`config.mk`:
```
export PLATFORM = asap7
export DESIGN_NAME = lcd_delay_timer
export DESIGN_NICKNAME = d
export VERILOG_FILES = /design/src/rtl/lcd_timer_pkg.sv /design/src/rtl/lcd_tick_prescaler.sv /design/src/rtl/lcd_delay_timer.sv
export SDC_FILE = /design/constraint.sdc
export NUM_CORES = 1
export LEC_CHECK = 0
export BUFFER_PORTS_ARGS = -buffer_cell BUFx2_ASAP7_75t_R
export CAP_MARGIN = 30
export CORE_ASPECT_RATIO = 2
export CORE_MARGIN = 1
export CORE_UTILIZATION = 50
export CORNER = BC
export CTS_CLUSTER_DIAMETER = 40
export DETAILED_ROUTE_END_ITERATION = 8
export GPL_TIMING_DRIVEN = 0
export PLACE_DENSITY_LB_ADDON = 0.25
export SLEW_MARGIN = 15
export SYNTH_ARGS = -nofsm -noshare
export SYNTH_HDL_FRONTEND = slang
export SYNTH_SLANG_ARGS = --single-unit
```
`constraint.sdc`:
```
# times in ps, capacitances in fF
create_clock -name clk -period 470 [get_ports clk]
set_clock_uncertainty 15 [all_clocks]
set_input_delay 23.5 -clock clk [delete_from_list [all_inputs] [get_ports clk]]
set_output_delay 23.5 -clock clk [all_outputs]
set_load 5 [all_outputs]
```
`src/rtl/lcd_timer_pkg.sv`:
```
// Shared types and constants for the LCD programmable delay timer.
package lcd_timer_pkg;

  localparam int unsigned DEF_WIDTH = 26;

  localparam logic MODE_ONESHOT  = 1'b0;
  localparam logic MODE_PERIODIC = 1'b1;

  // Standard LCD waits expressed in 50 MHz clock cycles.
  localparam int unsigned DLY_40US   = 2000;
  localparam int unsigned DLY_1P64MS = 82000;
  localparam int unsigned DLY_15MS   = 750000;

  typedef enum logic {
    IDLE = 1'b0,
    RUN  = 1'b1
  } state_t;

endpackage

```
`src/rtl/lcd_tick_prescaler.sv`:
```
// Tick generator: one tick every PRESCALE enabled cycles; holds while disabled.
// Only instantiated when LCD_DELAY_PRESCALE_EN is defined.
module lcd_tick_prescaler #(
  parameter int unsigned PRESCALE = 1
) (
  input  logic clk,
  input  logic reset,
  input  logic i_enable,
  input  logic i_clear,
  output logic o_tick_c
);

  localparam int unsigned DIV = (PRESCALE < 1) ? 1 : PRESCALE;
  localparam int unsigned PW  = (DIV > 1) ? $clog2(DIV) : 1;

  logic [PW-1:0] r_pcnt;
  logic          w_wrap;

  assign w_wrap   = (r_pcnt == PW'(DIV - 1));
  assign o_tick_c = i_enable & w_wrap;

  always_ff @(posedge clk) begin
    if (reset || i_clear) begin
      r_pcnt <= '0;
    end else if (i_enable) begin
      r_pcnt <= w_wrap ? '0 : r_pcnt + PW'(1);
    end
  end

endmodule

```
`src/rtl/lcd_delay_timer.sv`:
```
// Programmable one-shot/periodic delay timer with pause and abort.
// Optional tick prescaler enabled by defining LCD_DELAY_PRESCALE_EN.
module lcd_delay_timer
  import lcd_timer_pkg::*;
#(
  parameter int unsigned WIDTH    = DEF_WIDTH,
  parameter int unsigned PRESCALE = 1
) (
  input  logic             clk,
  input  logic             reset,
  input  logic             start,
  input  logic [WIDTH-1:0] delay_cycles,
  input  logic             mode,
  input  logic             enable,
  input  logic             abort,
  output logic             busy,
  output logic             done,
  output logic [WIDTH-1:0] clk_cnt
);

  state_t           r_state, w_state_nxt;
  logic [WIDTH-1:0] r_term, w_term_nxt;
  logic [WIDTH-1:0] r_cnt, w_cnt_nxt;
  logic             r_mode, w_mode_nxt;
  logic             r_done, w_done_nxt;
  logic             w_tick;
  logic             w_expire;

  assign w_expire = (r_cnt == r_term - WIDTH'(1));

`ifdef LCD_DELAY_PRESCALE_EN
  logic w_pclr;

  // Restart the prescaler phase whenever a period begins or is cancelled.
  assign w_pclr = (r_state == IDLE) ? (start & ~abort)
                                    : (abort | (enable & w_tick & w_expire));

  lcd_tick_prescaler #(
    .PRESCALE (PRESCALE)
  ) u_prescaler (
    .clk      (clk),
    .reset    (reset),
    .i_enable (enable),
    .i_clear  (w_pclr),
    .o_tick_c (w_tick)
  );
`else
  // Every cycle is a tick; PRESCALE has no effect in this build.
  assign w_tick = (PRESCALE >= 1) | 1'b1;
`endif

  always_ff @(posedge clk) begin
    if (reset) begin
      r_state <= IDLE;
      r_term  <= '0;
      r_mode  <= MODE_ONESHOT;
      r_cnt   <= '0;
      r_done  <= 1'b0;
    end else begin
      r_state <= w_state_nxt;
      r_term  <= w_term_nxt;
      r_mode  <= w_mode_nxt;
      r_cnt   <= w_cnt_nxt;
      r_done  <= w_done_nxt;
    end
  end

  always_comb begin
    w_state_nxt = r_state;
    w_term_nxt  = r_term;
    w_mode_nxt  = r_mode;
    w_cnt_nxt   = r_cnt;
    w_done_nxt  = 1'b0;
    case (r_state)
      IDLE: begin
        w_cnt_nxt = '0;
        if (start && !abort) begin
          w_term_nxt  = (delay_cycles == '0) ? WIDTH'(1) : delay_cycles;
          w_mode_nxt  = mode;
          w_state_nxt = RUN;
        end
      end
      RUN: begin
        if (abort) begin
          w_state_nxt = IDLE;
          w_cnt_nxt   = '0;
        end else if (enable && w_tick) begin
          if (w_expire) begin
            w_done_nxt = 1'b1;
            w_cnt_nxt  = '0;
            if (r_mode == MODE_ONESHOT) begin
              w_state_nxt = IDLE;
            end
          end else begin
            w_cnt_nxt = r_cnt + WIDTH'(1);
          end
        end
      end
      default: begin
        w_state_nxt = IDLE;
        w_cnt_nxt   = '0;
      end
    endcase
  end

  assign busy    = (r_state == RUN);
  assign done    = r_done;
  assign clk_cnt = r_cnt;

endmodule
```
* Word-level counts from Yosys, hierarchy flattened *
Cells that the tools add are included.

storage, ports and cells
  bits in registers = 55
  output and inout bits = 28
  logic and storage cells = 28
  bits of input ports = 32

cells by class
  mux-type cells = 12
  reduce and logical (&&, ||, !) cells = 5
  bitwise gates (word level) = 2
  equality and inequality tests = 2
  add/subtract/negate cells = 2

operators by type and width
  cell                                                count
  2-to-1 mux 26 bit                                   4
  one-hot mux 26 bit (2 select lines)                 1
  adder 26 x 1 -> 26 bit, second input constant       1
  equality test 26 bit                                1
  logical NOT 26 bit                                  1
  subtractor 26 x 1 -> 26 bit, second input constant  1
  2-to-1 mux 1 bit                                    6
  OR reduction 4 bit                                  1
  inequality test 3 bit, second input constant        1
  inverter 1 bit                                      2
  one-hot mux 1 bit (2 select lines)                  1
  AND reduction 2 bit                                 1
  logical AND 1 bit                                   1
  logical NOT 1 bit                                   1

* Depth between registers and ports, before layout *
Gate-level depths: netlist of run 1.

  depth in word-level cells = 6
  gate-level depth with buffers = 10

* Worst setup path before layout of run 1 *
OpenSTA, ideal clock, no wires.

  kind = register to register
  start point = register r_term[2]
  end point = register r_cnt[12], in the netlist clk_cnt[12]
  data required time = 439.7 ps
  stages on the path, launching flop included = 11
  setup slack = 157.2 ps
  clock period less this slack = 312.8 ps
  arrival = 282.5 ps
  buffers on the path = 2
  cells stage by stage = DFFHQNx1 BUFx6f AND5x2 AND5x2 AND3x1 XNOR2x2 OA211x2 AND5x2 AOI21x1 BUFx6f AND3x1

between the ends
  cells in the longest elaborated chain, start to end = 6

ends and longest elaborated chain
  what                                 RTL line               RTL
  start: declaration                   lcd_delay_timer.sv:22  logic [WIDTH-1:0] r_term, w_term_nxt;
  start signal: assignment             lcd_delay_timer.sv:61  r_term <= w_term_nxt;
  subtractor 26 x 1 -> 26 bit          lcd_delay_timer.sv:29  assign w_expire = (r_cnt == r_term - WIDTH'(1));
  equality test 26 bit                 lcd_delay_timer.sv:29
  2-to-1 mux 26 bit                    lcd_delay_timer.sv:88  if (w_expire) begin
  2-to-1 mux 26 bit                    lcd_delay_timer.sv:87  end else if (enable && w_tick) begin
  2-to-1 mux 26 bit                    lcd_delay_timer.sv:84  if (abort) begin
  one-hot mux 26 bit (2 select lines)  lcd_delay_timer.sv:74  case (r_state)
  end signal: assignment               lcd_delay_timer.sv:63  r_cnt <= w_cnt_nxt;
  end: declaration                     lcd_delay_timer.sv:23  logic [WIDTH-1:0] r_cnt, w_cnt_nxt;

Every way passes these cells. The select of a mux whose other input is x is not followed.
A chain may end at the register's enable or synchronous reset.

* Worst setup path in the final report of run 1 *
  start point = register r_term[0]
  end point = register r_cnt[6], in the netlist clk_cnt[6]

Same word-level chain as after synthesis.

==> results of run 1 <==
-- cell usage after synthesis (2+ instances only) --
cell type  count
AO221x1        2
BUFx6f         4
OA22x2         2
DFFHQNx1      55
NAND2x1       45
NOR3x1         2
AND3x1        32
OR2x2         11
BUFx2         10
OR5x1          4
OR4x1         10
XNOR2x2       29
OA211x2       29
AND4x1        11
AND5x2         3
AOI21x1        7
AND4x2         3
NOR2x1        13
OAI21x1        6
INVx1         37
XOR2x2        16
OR3x1         13
AND5x1         4
AOI211x1       2
AO21x1         4
BUFx3          3
OR3x2          7
AND2x4         3
-- cells by family after synthesis --
logic type / synth area share [%]
AOI/OAI and AO/OA: 13.2
xor gates and xnor gates: 15.0
buffers and inverters: 6.82
DFF: 32.5
and+or+nand+nor: 32.5
-- power by group through the flow --
stage	clock network, mW	registers (mW)	logic [mW]
after CTS	0.120	0.193	0.104
final	0.121	0.193	0.104
after detailed placement	0	0.200	0.0919
after floorplan	0	0.198	0.0788
after global placement	0	0.200	0.0912
after global routing	0.125	0.193	0.108
-- metrics by stage --
stage	std cells	hold slack, ps	setup slack [ps]	total power, mW
after floorplan	373	3.23	157	0.277
after global placement	533	19.5	137	0.291
after detailed placement	533	19.8	136	0.292
after CTS	605	1.50	139	0.416
after global routing	605	0.404	128	0.427
final	605	0.882	134	0.418
-- worst reg2reg max path: stages, from the launching register on --
cell and delay, ps:
DFFHQNx1 41, BUFx3 20, AND5x2 38, AND5x2 43, AND3x1 23, XNOR2x2 24
OA211x2 27, AND5x2 23, AOI21x1 27, BUFx6f 25, AND3x1 22
-- repair_timing --
item,4_1_cts,5_1_grt
endpoints found under the setup margin,0,0
hold endpoints to repair,37,0
hold buffers,64,0
-- area by class of cell --
| type | instances | area, um^2 | area share, % |
|---|---|---|---|
| inverter | 37 | 1.62 | 2.60 |
| sequential | 55 | 16.0 | 25.7 |
| clock buffer | 7 | 1.02 | 1.64 |
| clock inverter | 1 | 0.117 | 0.187 |
| multi-input combinational | 263 | 29.9 | 48.0 |
| timing repair buffer | 122 | 8.89 | 14.3 |
| buffer | 18 | 1.75 | 2.81 |
| tap | 102 | 2.97 | 4.77 |
-- flip-flops by register name, indices dropped and copies added (netlist names) --
name,flops
done,1
r_term,26
r_mode,1
clk_cnt,26
busy,1
-- routing by layer --
layer	GRT usage (%)	vias up	part of all wire, %
M1	-	1548	-
M7	0	-	0
M2	16.1	2062	29
M4	2.03	55	5.3
M6	0	0	0
M3	23.6	161	59
M5	5.05	0	6.8
-- worst paths after layout --
check	to	slack, ps	cells after the start
worst max-delay path	clk_cnt[6]	134	10
worst min-delay path	clk_cnt[0]	0.9	5
worst max register to register	clk_cnt[6]	134	10
worst min register to register	clk_cnt[10]	38	1
==> flow_metrics.tcl, run 1 <==
set metrics [dict create \
    synth_top_area_share_pct 32.5 \
    cts_buffers 5 \
    wl_m2_um 324 \
    avgViaCountPerCell 6.32 \
    power_density_mw_per_mm2 6700 \
    crit_path_start_kind "flop" \
    cts_tree "built" \
    post_cts_resized 0 \
    synth_fp_nets 405 \
    end_kind "flop" \
    crit_buf_inv 2 \
    r2r-start "r_term[0]" \
    wl_per_cell_um 1.85 \
    firstDrtPassIters 2 \
    grt_usage_pct 9.80 \
    post-cts-setup-buffers 0 \
    relSlewSlack_pct 81.8 \
    irDropWorstVdd_v 0.00371 \
    clkPwrFrac_pct 28.9 \
    core_um2 95.9 \
    cts_max_path_buffers 2 \
    path_cells "BUFx3, AND5x2, AND5x2, AND3x1, XNOR2x2, OA211x2, AND5x2, AOI21x1, BUFx6f, AND3x1" \
    max_stage_delay_ps 42 \
    cp.arrival_ps 359 \
    drt_iter0_markers 34 \
    ys_seq_area_share_pct 32.5 \
    synth_area_leaders "DFFHQNx1 32%, XNOR2x2 9.4%, NAND2x1 8.0%" \
    power_frac_seq_pct 46.1 \
    grt_max_degree 18 \
    fillCellCount 510 \
    synth_top_cell_by_area "DFFHQNx1" \
    internal_power_mw 0.303 \
    fin_tns_setup_ps 0 \
    finalHoldViolCount 0 \
    portBuffers 58 \
    maxCapViolCount 0 \
    synth.distinct_cells 34 \
    dpl.hpwl_um 843 \
    die_h_um 16.1 \
    rows 51 \
    combPwrFrac_pct 25.0 \
    power.leakage_nw 40.5 \
    cp_top_family "simple AND/OR/NAND/NOR gates" \
    post-route-min-period_ps 336 \
    finish.utilization_pct 65.0 \
    cp_slowest_cell "AND5x2" \
    grt_remaining_overflow 0 \
    ant_nets 0 \
    ios 60 \
    dieArea_um2 145 \
    postLayoutCellArea_um2 62.4 \
    fmax_mhz 2980 \
    clkSinkCount 55 \
    switchingPower_mw 0.114 \
    root_buffer "BUFx4" \
    vias 3826 \
    initial_utilization_pct 51.5 \
    wl_m3_um 656 \
    grt_pass1_wl_mm 1.79 \
    critPathMaxFanout 10 \
    slew_violations 0 \
    timing.final.crit_share_pct 71.5 \
    hp-class "in -> reg" \
    syn2layout_area_growth_pct 26.4 \
    layout_common_cells "133 x BUFx2, 55 x DFFHQNx1, 45 x NAND2x1, 37 x INVx1, 32 x AND3x1" \
    die_w_um 9.03 \
    grt_pass1_vias 3884 \
    cts_htree_levels 2 \
    ys_ff_latch 55 \
    async_reset_ff_share_pct 0 \
    avgSynthCellArea_um2 0.132 \
    diodes 0 \
    drt-total-wl_mm 1.12 \
    ys_warn_count 1 \
    syn_area_um2 49.4 \
    final_common_cell "BUFx2" \
    min_from "enable" \
    setup_viol 0 \
    wl_m4_um 59 \
    nets 534 \
    status "finished clean" \
    sw_frac_of_total_pct 27.3 \
    clkTransAtPathRegs_ps 26 \
    worstSetupStartpoint "r_term[0]" \
    crit_top_cell "AND5x2" \
    clock_latency_ps 47 \
    synth_top_flop_cell "DFFHQNx1" \
    drc 0 \
    drive_gt1_share_pct 50.5 \
    placed_cell_area_um2 56.6 \
    rsz0062_at_grt "no" \
    tightest_slew_ps 58.2 \
    gp_congestion 0.567 \
    netlist_instances 373 \
    path_class "reg -> reg" \
    crit_required_ps 493 \
]
(Power assumes the default switching activity.)
==> run 2, diff against run 1 <==
ABC_AREA = 1   (was not set)
clock period = 340 ps   (was 470 ps; I/O delays follow)
==> run 2 against run 1 <==
Against the previous run: clock power grew 40%; worst hold slack better by 3.0 ps; via count up 15%; register-to-register slack lost 110 ps; sequential share of layout area fell by 4.4 points; sequential power grew 38%; highest routed layer unchanged; maximum frequency increased by 5.6%; global-route usage hardly changed; utilization is essentially flat; total power increased by 66%; largest cell class unchanged.
==> flow_metrics.tcl, run 2 <==
set metrics [dict create \
    status "finished clean" \
    relSlewSlack_pct 80.3 \
    grt_remaining_overflow 0 \
    cp_top_family "simple AND/OR/NAND/NOR gates" \
    yosysMostFrequentCell "NOR2x1" \
    dp.cells 665 \
    internal_power_mw 0.459 \
    netlist_instances 494 \
    power_frac_seq_pct 38.5 \
    synth_fp_nets 526 \
    clkTransAtPathRegs_ps 24 \
    clock_latency_ps 47 \
    power_density_mw_per_mm2 9180 \
    crit_path_start_kind "flop" \
    end_kind "flop" \
    path_cells "NAND2x1, NOR2x1, NAND2x2, NOR3x1, NAND3x1, NOR2x1, XOR2x2, NAND2x1, NOR2x1, AOI21x1, OAI21x1, BUFx6f, NOR2x1" \
    rsz0062_at_grt "no" \
    grt_usage_pct 9.85 \
    wl_m2_um 392 \
    post-route-min-period_ps 318 \
    tightest_slew_ps 63.2 \
    crit_top_cell "NOR2x1" \
    firstDrtPassIters 3 \
    r2r_setup_slack_ps 22 \
    synth.distinct_cells 30 \
    maxCapViolCount 0 \
    cp.arrival_ps 341 \
    drt-total-wl_mm 1.35 \
    syn_area_um2 59.4 \
    wl_per_cell_um 1.75 \
    nets 689 \
    drive_gt1_share_pct 45.0 \
    grt_pass1_vias 4606 \
    irDropWorstVdd_v 0.00314 \
    drc 0 \
    dpl.hpwl_mm 1.06 \
    slew_violations 0 \
    min_from "delay_cycles[1]" \
    ys_warn_count 1 \
    layout_common_cells "160 x BUFx2, 78 x NOR2x1, 75 x NAND2x1, 71 x INVx1, 53 x DFFHQNx1" \
    vias 4410 \
    switchingPower_mw 0.233 \
    wl_m3_um 835 \
    ys_ff_latch 55 \
    diodes 0 \
    ys_seq_area_share_pct 27.0 \
    root_buffer "BUFx4" \
    cts_tree "built" \
    async_reset_ff_share_pct 0 \
    setup_viol 0 \
    totalPowerFinal_mw 0.692 \
    hp-class "in -> reg" \
    die_w_um 9.71 \
    avgViaCountPerCell 5.73 \
    ant_nets 0 \
    cts_htree_levels 2 \
    worst_slack_ps 21.9 \
    synth_top_area_share_pct 27.0 \
    max_stage_delay_ps 52 \
    path_class "reg -> reg" \
    crit_required_ps 363 \
    final_common_cell "BUFx2" \
    rows 56 \
    fmax_mhz 3140 \
    r2r-start "r_term[4]" \
    synth_common_cells "78 x NOR2x1, 76 x NAND2x1, 71 x INVx1" \
    drt_iter0_markers 67 \
    cts_max_path_buffers 2 \
    cts_buffers 5 \
    sw_frac_of_total_pct 33.7 \
    grt_pass1_wl_mm 2.10 \
    cp_slowest_cell "DFFHQNx2" \
    initial_utilization_pct 51.2 \
    stdcell_count 770 \
    timing.final.crit_share_pct 93.5 \
    core_um2 116 \
    avgSynthCellArea_um2 0.120 \
    synth_top_flop_cell "DFFHQNx1" \
    worstSetupStartpoint "r_term[4]" \
    crit_buf_inv 1 \
    finalHoldViolCount 0 \
    combPwrFrac_pct 37.1 \
    synth_area_leaders "DFFHQNx1 27%, XOR2x2 13%, NOR2x1 11%" \
    clkSinkCount 55 \
    preCtsSetupSlack_ps 0.488 \
    grt_max_degree 18 \
    power.leakage_nw 49.0 \
    critPathMaxFanout 10 \
    wl_m4_um 56 \
    dieArea_um2 169 \
    gp_congestion 0.570 \
    syn2layout_area_growth_pct 27.0 \
    clkPwrFrac_pct 24.4 \
    synth_top_cell_by_area "DFFHQNx1" \
    die_h_um 17.4 \
    ios 60 \
    portBuffers 59 \
]
## run 2: cell count changes in the layout (fill, tap and decap cells not counted), moves of 16 or more
| cell | before | now |
|---|---|---|
| AND3x1 | 32 | 12 |
| XNOR2x2 | 29 | 5 |
| OA21x2 | 1 | 35 |
| NOR2x1 | 13 | 78 |
| XOR2x2 | 16 | 49 |
| BUFx2 | 133 | 160 |
| NAND3x1 | 1 | 17 |
| NAND2x1 | 45 | 75 |
| INVx1 | 37 | 71 |
| OA211x2 | 29 | 11 |
## run 2: final timing paths
path | endpoint | cells after the start
worst max register to register | clk_cnt[23] | 13
worst min-delay path | r_term[0] | 5
worst max-delay path | clk_cnt[23] | 13
worst min register to register | clk_cnt[14] | 2
## run 2: metal layers
metal  up-vias  track usage (%)  share of wire [%]
M5           0             3.87                4.6
M6           0                0                  0
M1        1886                -                  -
M4          55             1.60                4.2
M2        2330             15.0                 29
M7           -                0                  0
M3         139             26.1                 62
## run 2: layout make-up
class / count / area [um^2]
inverters: 71 / 3.11
clock inverters: 1 / 0.117
fillers: 681 / 40.5
plain buffers: 12 / 1.04
flip-flops and latches: 55 / 16.1
multi-input cells: 356 / 39.3
well taps: 112 / 3.27
repair buffers: 156 / 11.5
clock buffers: 7 / 1.02
## run 2: cell families after synthesis
| family | Yosys count | share of synthesized area, % |
|---|---|---|
| AND/OR/NAND/NOR | 220 | 36.4 |
| XOR/XNOR | 55 | 14.9 |
| AO/OA/AOI/OAI | 81 | 14.8 |
| flip-flops | 55 | 27.0 |
| buffers and inverters | 83 | 6.97 |
## run 2: power by group through the flow
stage	clock network (mW)	logic, mW	registers, mW
after floorplan	0	0.196	0.275
after global placement	0	0.221	0.276
after detailed placement	0	0.223	0.276
after CTS	0.169	0.247	0.267
after global routing	0.176	0.267	0.268
final	0.169	0.257	0.267
## run 2: tightest hold or removal path, delay by kind of cell
kind                   cells  cell delay (ps)
buffers and inverters      3               36
and+or+nand+nor            1               14
AOI/OAI and AO/OA          1               11
## run 2: repair_timing
| item | CTS | global route |
|---|---|---|
| setup endpoints to repair | 0 | 20 |
| hold endpoints to repair | 35 | 0 |
| setup buffers | 0 | 6 |
| hold buffers | 91 | 0 |
| gates resized for setup | 0 | 3 |
## run 2: stage by stage
stage                     cell area (um^2)  hold slack [ps]  setup TNS [ps]  utilization [%]
after floorplan                       59.4            -3.27               0                -
after global routing                  75.4             4.02               0             65.0
final                                 75.4             3.89               0             65.0
after detailed placement              67.0             14.4               0             57.8
after global placement                67.0             14.0          -0.930             57.8
after CTS                             74.7            0.868               0             64.5
==> run 3, diff against run 2 <==
==> constraint.sdc (replaced) <==
# times in ps, capacitances in fF
create_clock -name clk -period 340 [get_ports clk]
set_clock_uncertainty 15 [all_clocks]
set_input_delay 51 -clock clk [delete_from_list [all_inputs] [get_ports clk]]
set_output_delay 51 -clock clk [all_outputs]
set_load 5 [all_outputs]
==> run 3 against run 2 <==
Against the previous run: clock power hardly changed; first-iteration DRC count is 3.0% lower; combinational power is 9.7% lower; maximum frequency hardly changed; highest routed layer unchanged; critical endpoint is now clk_cnt[24]; critical path depth stayed put; final cell count is 12% lower; largest cell class unchanged; count of clock-buffer cells in the layout stayed put; sequential share of layout area is 2.0 points higher; global-route usage is 0.81 points lower.
==> flow_metrics.tcl, run 3 (synthesized netlist as in run 2, its figures left out) <==
set metrics [dict create \
    status "finished clean" \
    setup_viol 0 \
    dpl.hpwl_mm 1.06 \
    power.leakage_nw 44.8 \
    end_kind "flop" \
    cts_buffers 5 \
    internal_power_mw 0.440 \
    top_usage_layer "M3" \
    avgViaCountPerCell 5.90 \
    crit_top_cell "NOR2x1" \
    dieArea_um2 169 \
    rsz0062_at_grt "no" \
    crit_buf_inv 1 \
    wl_per_cell_um 1.83 \
    r2r_setup_slack_ps 22 \
    clock_latency_ps 46 \
    nets 599 \
    grt_remaining_overflow 0 \
    gp_congestion 0.570 \
    fin_tns_setup_ps 0 \
    drt_iter0_markers 65 \
    cts_htree_levels 2 \
    timing.final.crit_share_pct 93.5 \
    vias 4012 \
    slew_violations 0 \
    power_frac_seq_pct 40.1 \
    drive_gt1_share_pct 36.3 \
    grt_usage_pct 9.04 \
    portBuffers 59 \
    die_h_um 17.4 \
    fmax_mhz 3150 \
    switchingPower_mw 0.226 \
    post-route-min-period_ps 318 \
    rows 56 \
    path_cells "NAND2x1, NOR2x1, NAND2x2, NOR3x1, NAND3x1, NOR2x1, XOR2x2, NAND2x1, NOR2x1, AOI21x1, OAI21x1, BUFx6f, NOR2x1" \
    initial_utilization_pct 51.2 \
    finalHoldViolCount 0 \
    cts_max_path_buffers 2 \
    drt-total-wl_mm 1.24 \
    grt_pass1_vias 4107 \
    grt_use_m2_pct 14.1 \
    ios 60 \
    drc 0 \
    sw_frac_of_total_pct 33.9 \
    diodes 0 \
    use_m4_pct 1.67 \
    use_m3_pct 23.6 \
    layout_common_cells "78 x NOR2x1, 75 x NAND2x1, 71 x INVx1, 70 x BUFx2, 53 x DFFHQNx1" \
    cp.arrival_ps 341 \
    crit_required_ps 363 \
    ant_nets 0 \
    syn2layout_area_growth_pct 15.9 \
    crit_path_start_kind "flop" \
    relSlewSlack_pct 80.2 \
    grt_max_degree 18 \
    power_density_mw_per_mm2 9680 \
    grt_pass1_wl_mm 1.91 \
    clkTransAtPathRegs_ps 24 \
    irDropWorstVdd_v 0.00284 \
    die_w_um 9.71 \
    clkSinkCount 55 \
    core_um2 116 \
    final_common_cell "NOR2x1" \
    cp_top_family "simple AND/OR/NAND/NOR gates" \
    critPathMaxFanout 10 \
    path_class "reg -> reg" \
    clkPwrFrac_pct 25.2 \
    tightest_slew_ps 63.3 \
    firstDrtPassIters 4 \
    cts_tree "built" \
    combPwrFrac_pct 34.8 \
    maxCapViolCount 0 \
    root_buffer "BUFx4" \
    hp-class "in -> reg" \
    cp_slowest_cell "DFFHQNx2" \
    totalPowerFinal_mw 0.666 \
    max_stage_delay_ps 52 \
]
-- run 3: cell count changes in the layout (fill, tap and decap cells not counted), sizes merged --
| cell | delta |
|---|---|
| BUF | -90 |
-- run 3: stage by stage --
step | utilization [%] | cells | hold slack (ps) | cell area (um^2) | setup slack, ps
3_3_place_gp | 57.8 | 665 | 35.7 | 67.0 | -0.365
6_report | 59.4 | 680 | 3.14 | 68.8 | 22.2
2_1_floorplan | - | 494 | 30.7 | 59.4 | 25.9
3_5_place_dp | 57.8 | 665 | 35.6 | 67.0 | 0.488
5_1_grt | 59.4 | 680 | 1.23 | 68.8 | 9.81
4_1_cts | 58.8 | 674 | 2.32 | 68.2 | 0.288
-- run 3: power by group through the flow --
stage | logic [mW] | registers, mW | clock network [mW]
2_1_floorplan | 0.196 | 0.275 | 0
3_3_place_gp | 0.221 | 0.276 | 0
3_5_place_dp | 0.223 | 0.276 | 0
4_1_cts | 0.223 | 0.267 | 0.169
5_1_grt | 0.241 | 0.268 | 0.176
6_report | 0.232 | 0.267 | 0.168
-- run 3: cell type report --
cell class / count / area, um^2
plain buffers: 12 / 1.04
clock buffers: 7 / 1.02
clock inverters: 1 / 0.117
fillers: 696 / 47.1
inverters: 71 / 3.11
multi-input cells: 356 / 39.3
flip-flops and latches: 55 / 16.1
well taps: 112 / 3.27
repair buffers: 66 / 4.96
-- run 3: final timing paths --
check                                    to  depth (start not counted)        startpoint
worst max register to register  clk_cnt[24]                         13         r_term[4]
worst max-delay path            clk_cnt[24]                         13         r_term[4]
worst min-delay path             r_term[11]                          2  delay_cycles[11]
worst min register to register    r_term[0]                          1         r_term[0]
-- run 3: worst register-to-register path, stage by stage (launching register included) --
cell      delay [ps]
DFFHQNx2          52
NAND2x1           21
NOR2x1            24
NAND2x2           25
NOR3x1            26
NAND3x1           20
NOR2x1            14
XOR2x2            25
NAND2x1           11
NOR2x1            10
AOI21x1           16
OAI21x1           16
BUFx6f            23
NOR2x1            11
-- run 3: what timing repair did --
action                                 CTS  global route
setup buffers                            0             6
gates resized for setup                  0             3
hold buffers                             1             0
endpoints found under the hold margin    1             0
setup endpoints to repair                0            20
-- run 3: per-layer routing --
| metal | routed length, um | share of wire [%] |
|---|---|---|
| M2 | 368 | 30 |
| M7 | 0 | 0 |
| M3 | 762 | 61 |
| M6 | 0 | 0 |
| M5 | 55 | 4.4 |
| M4 | 57 | 4.6 |
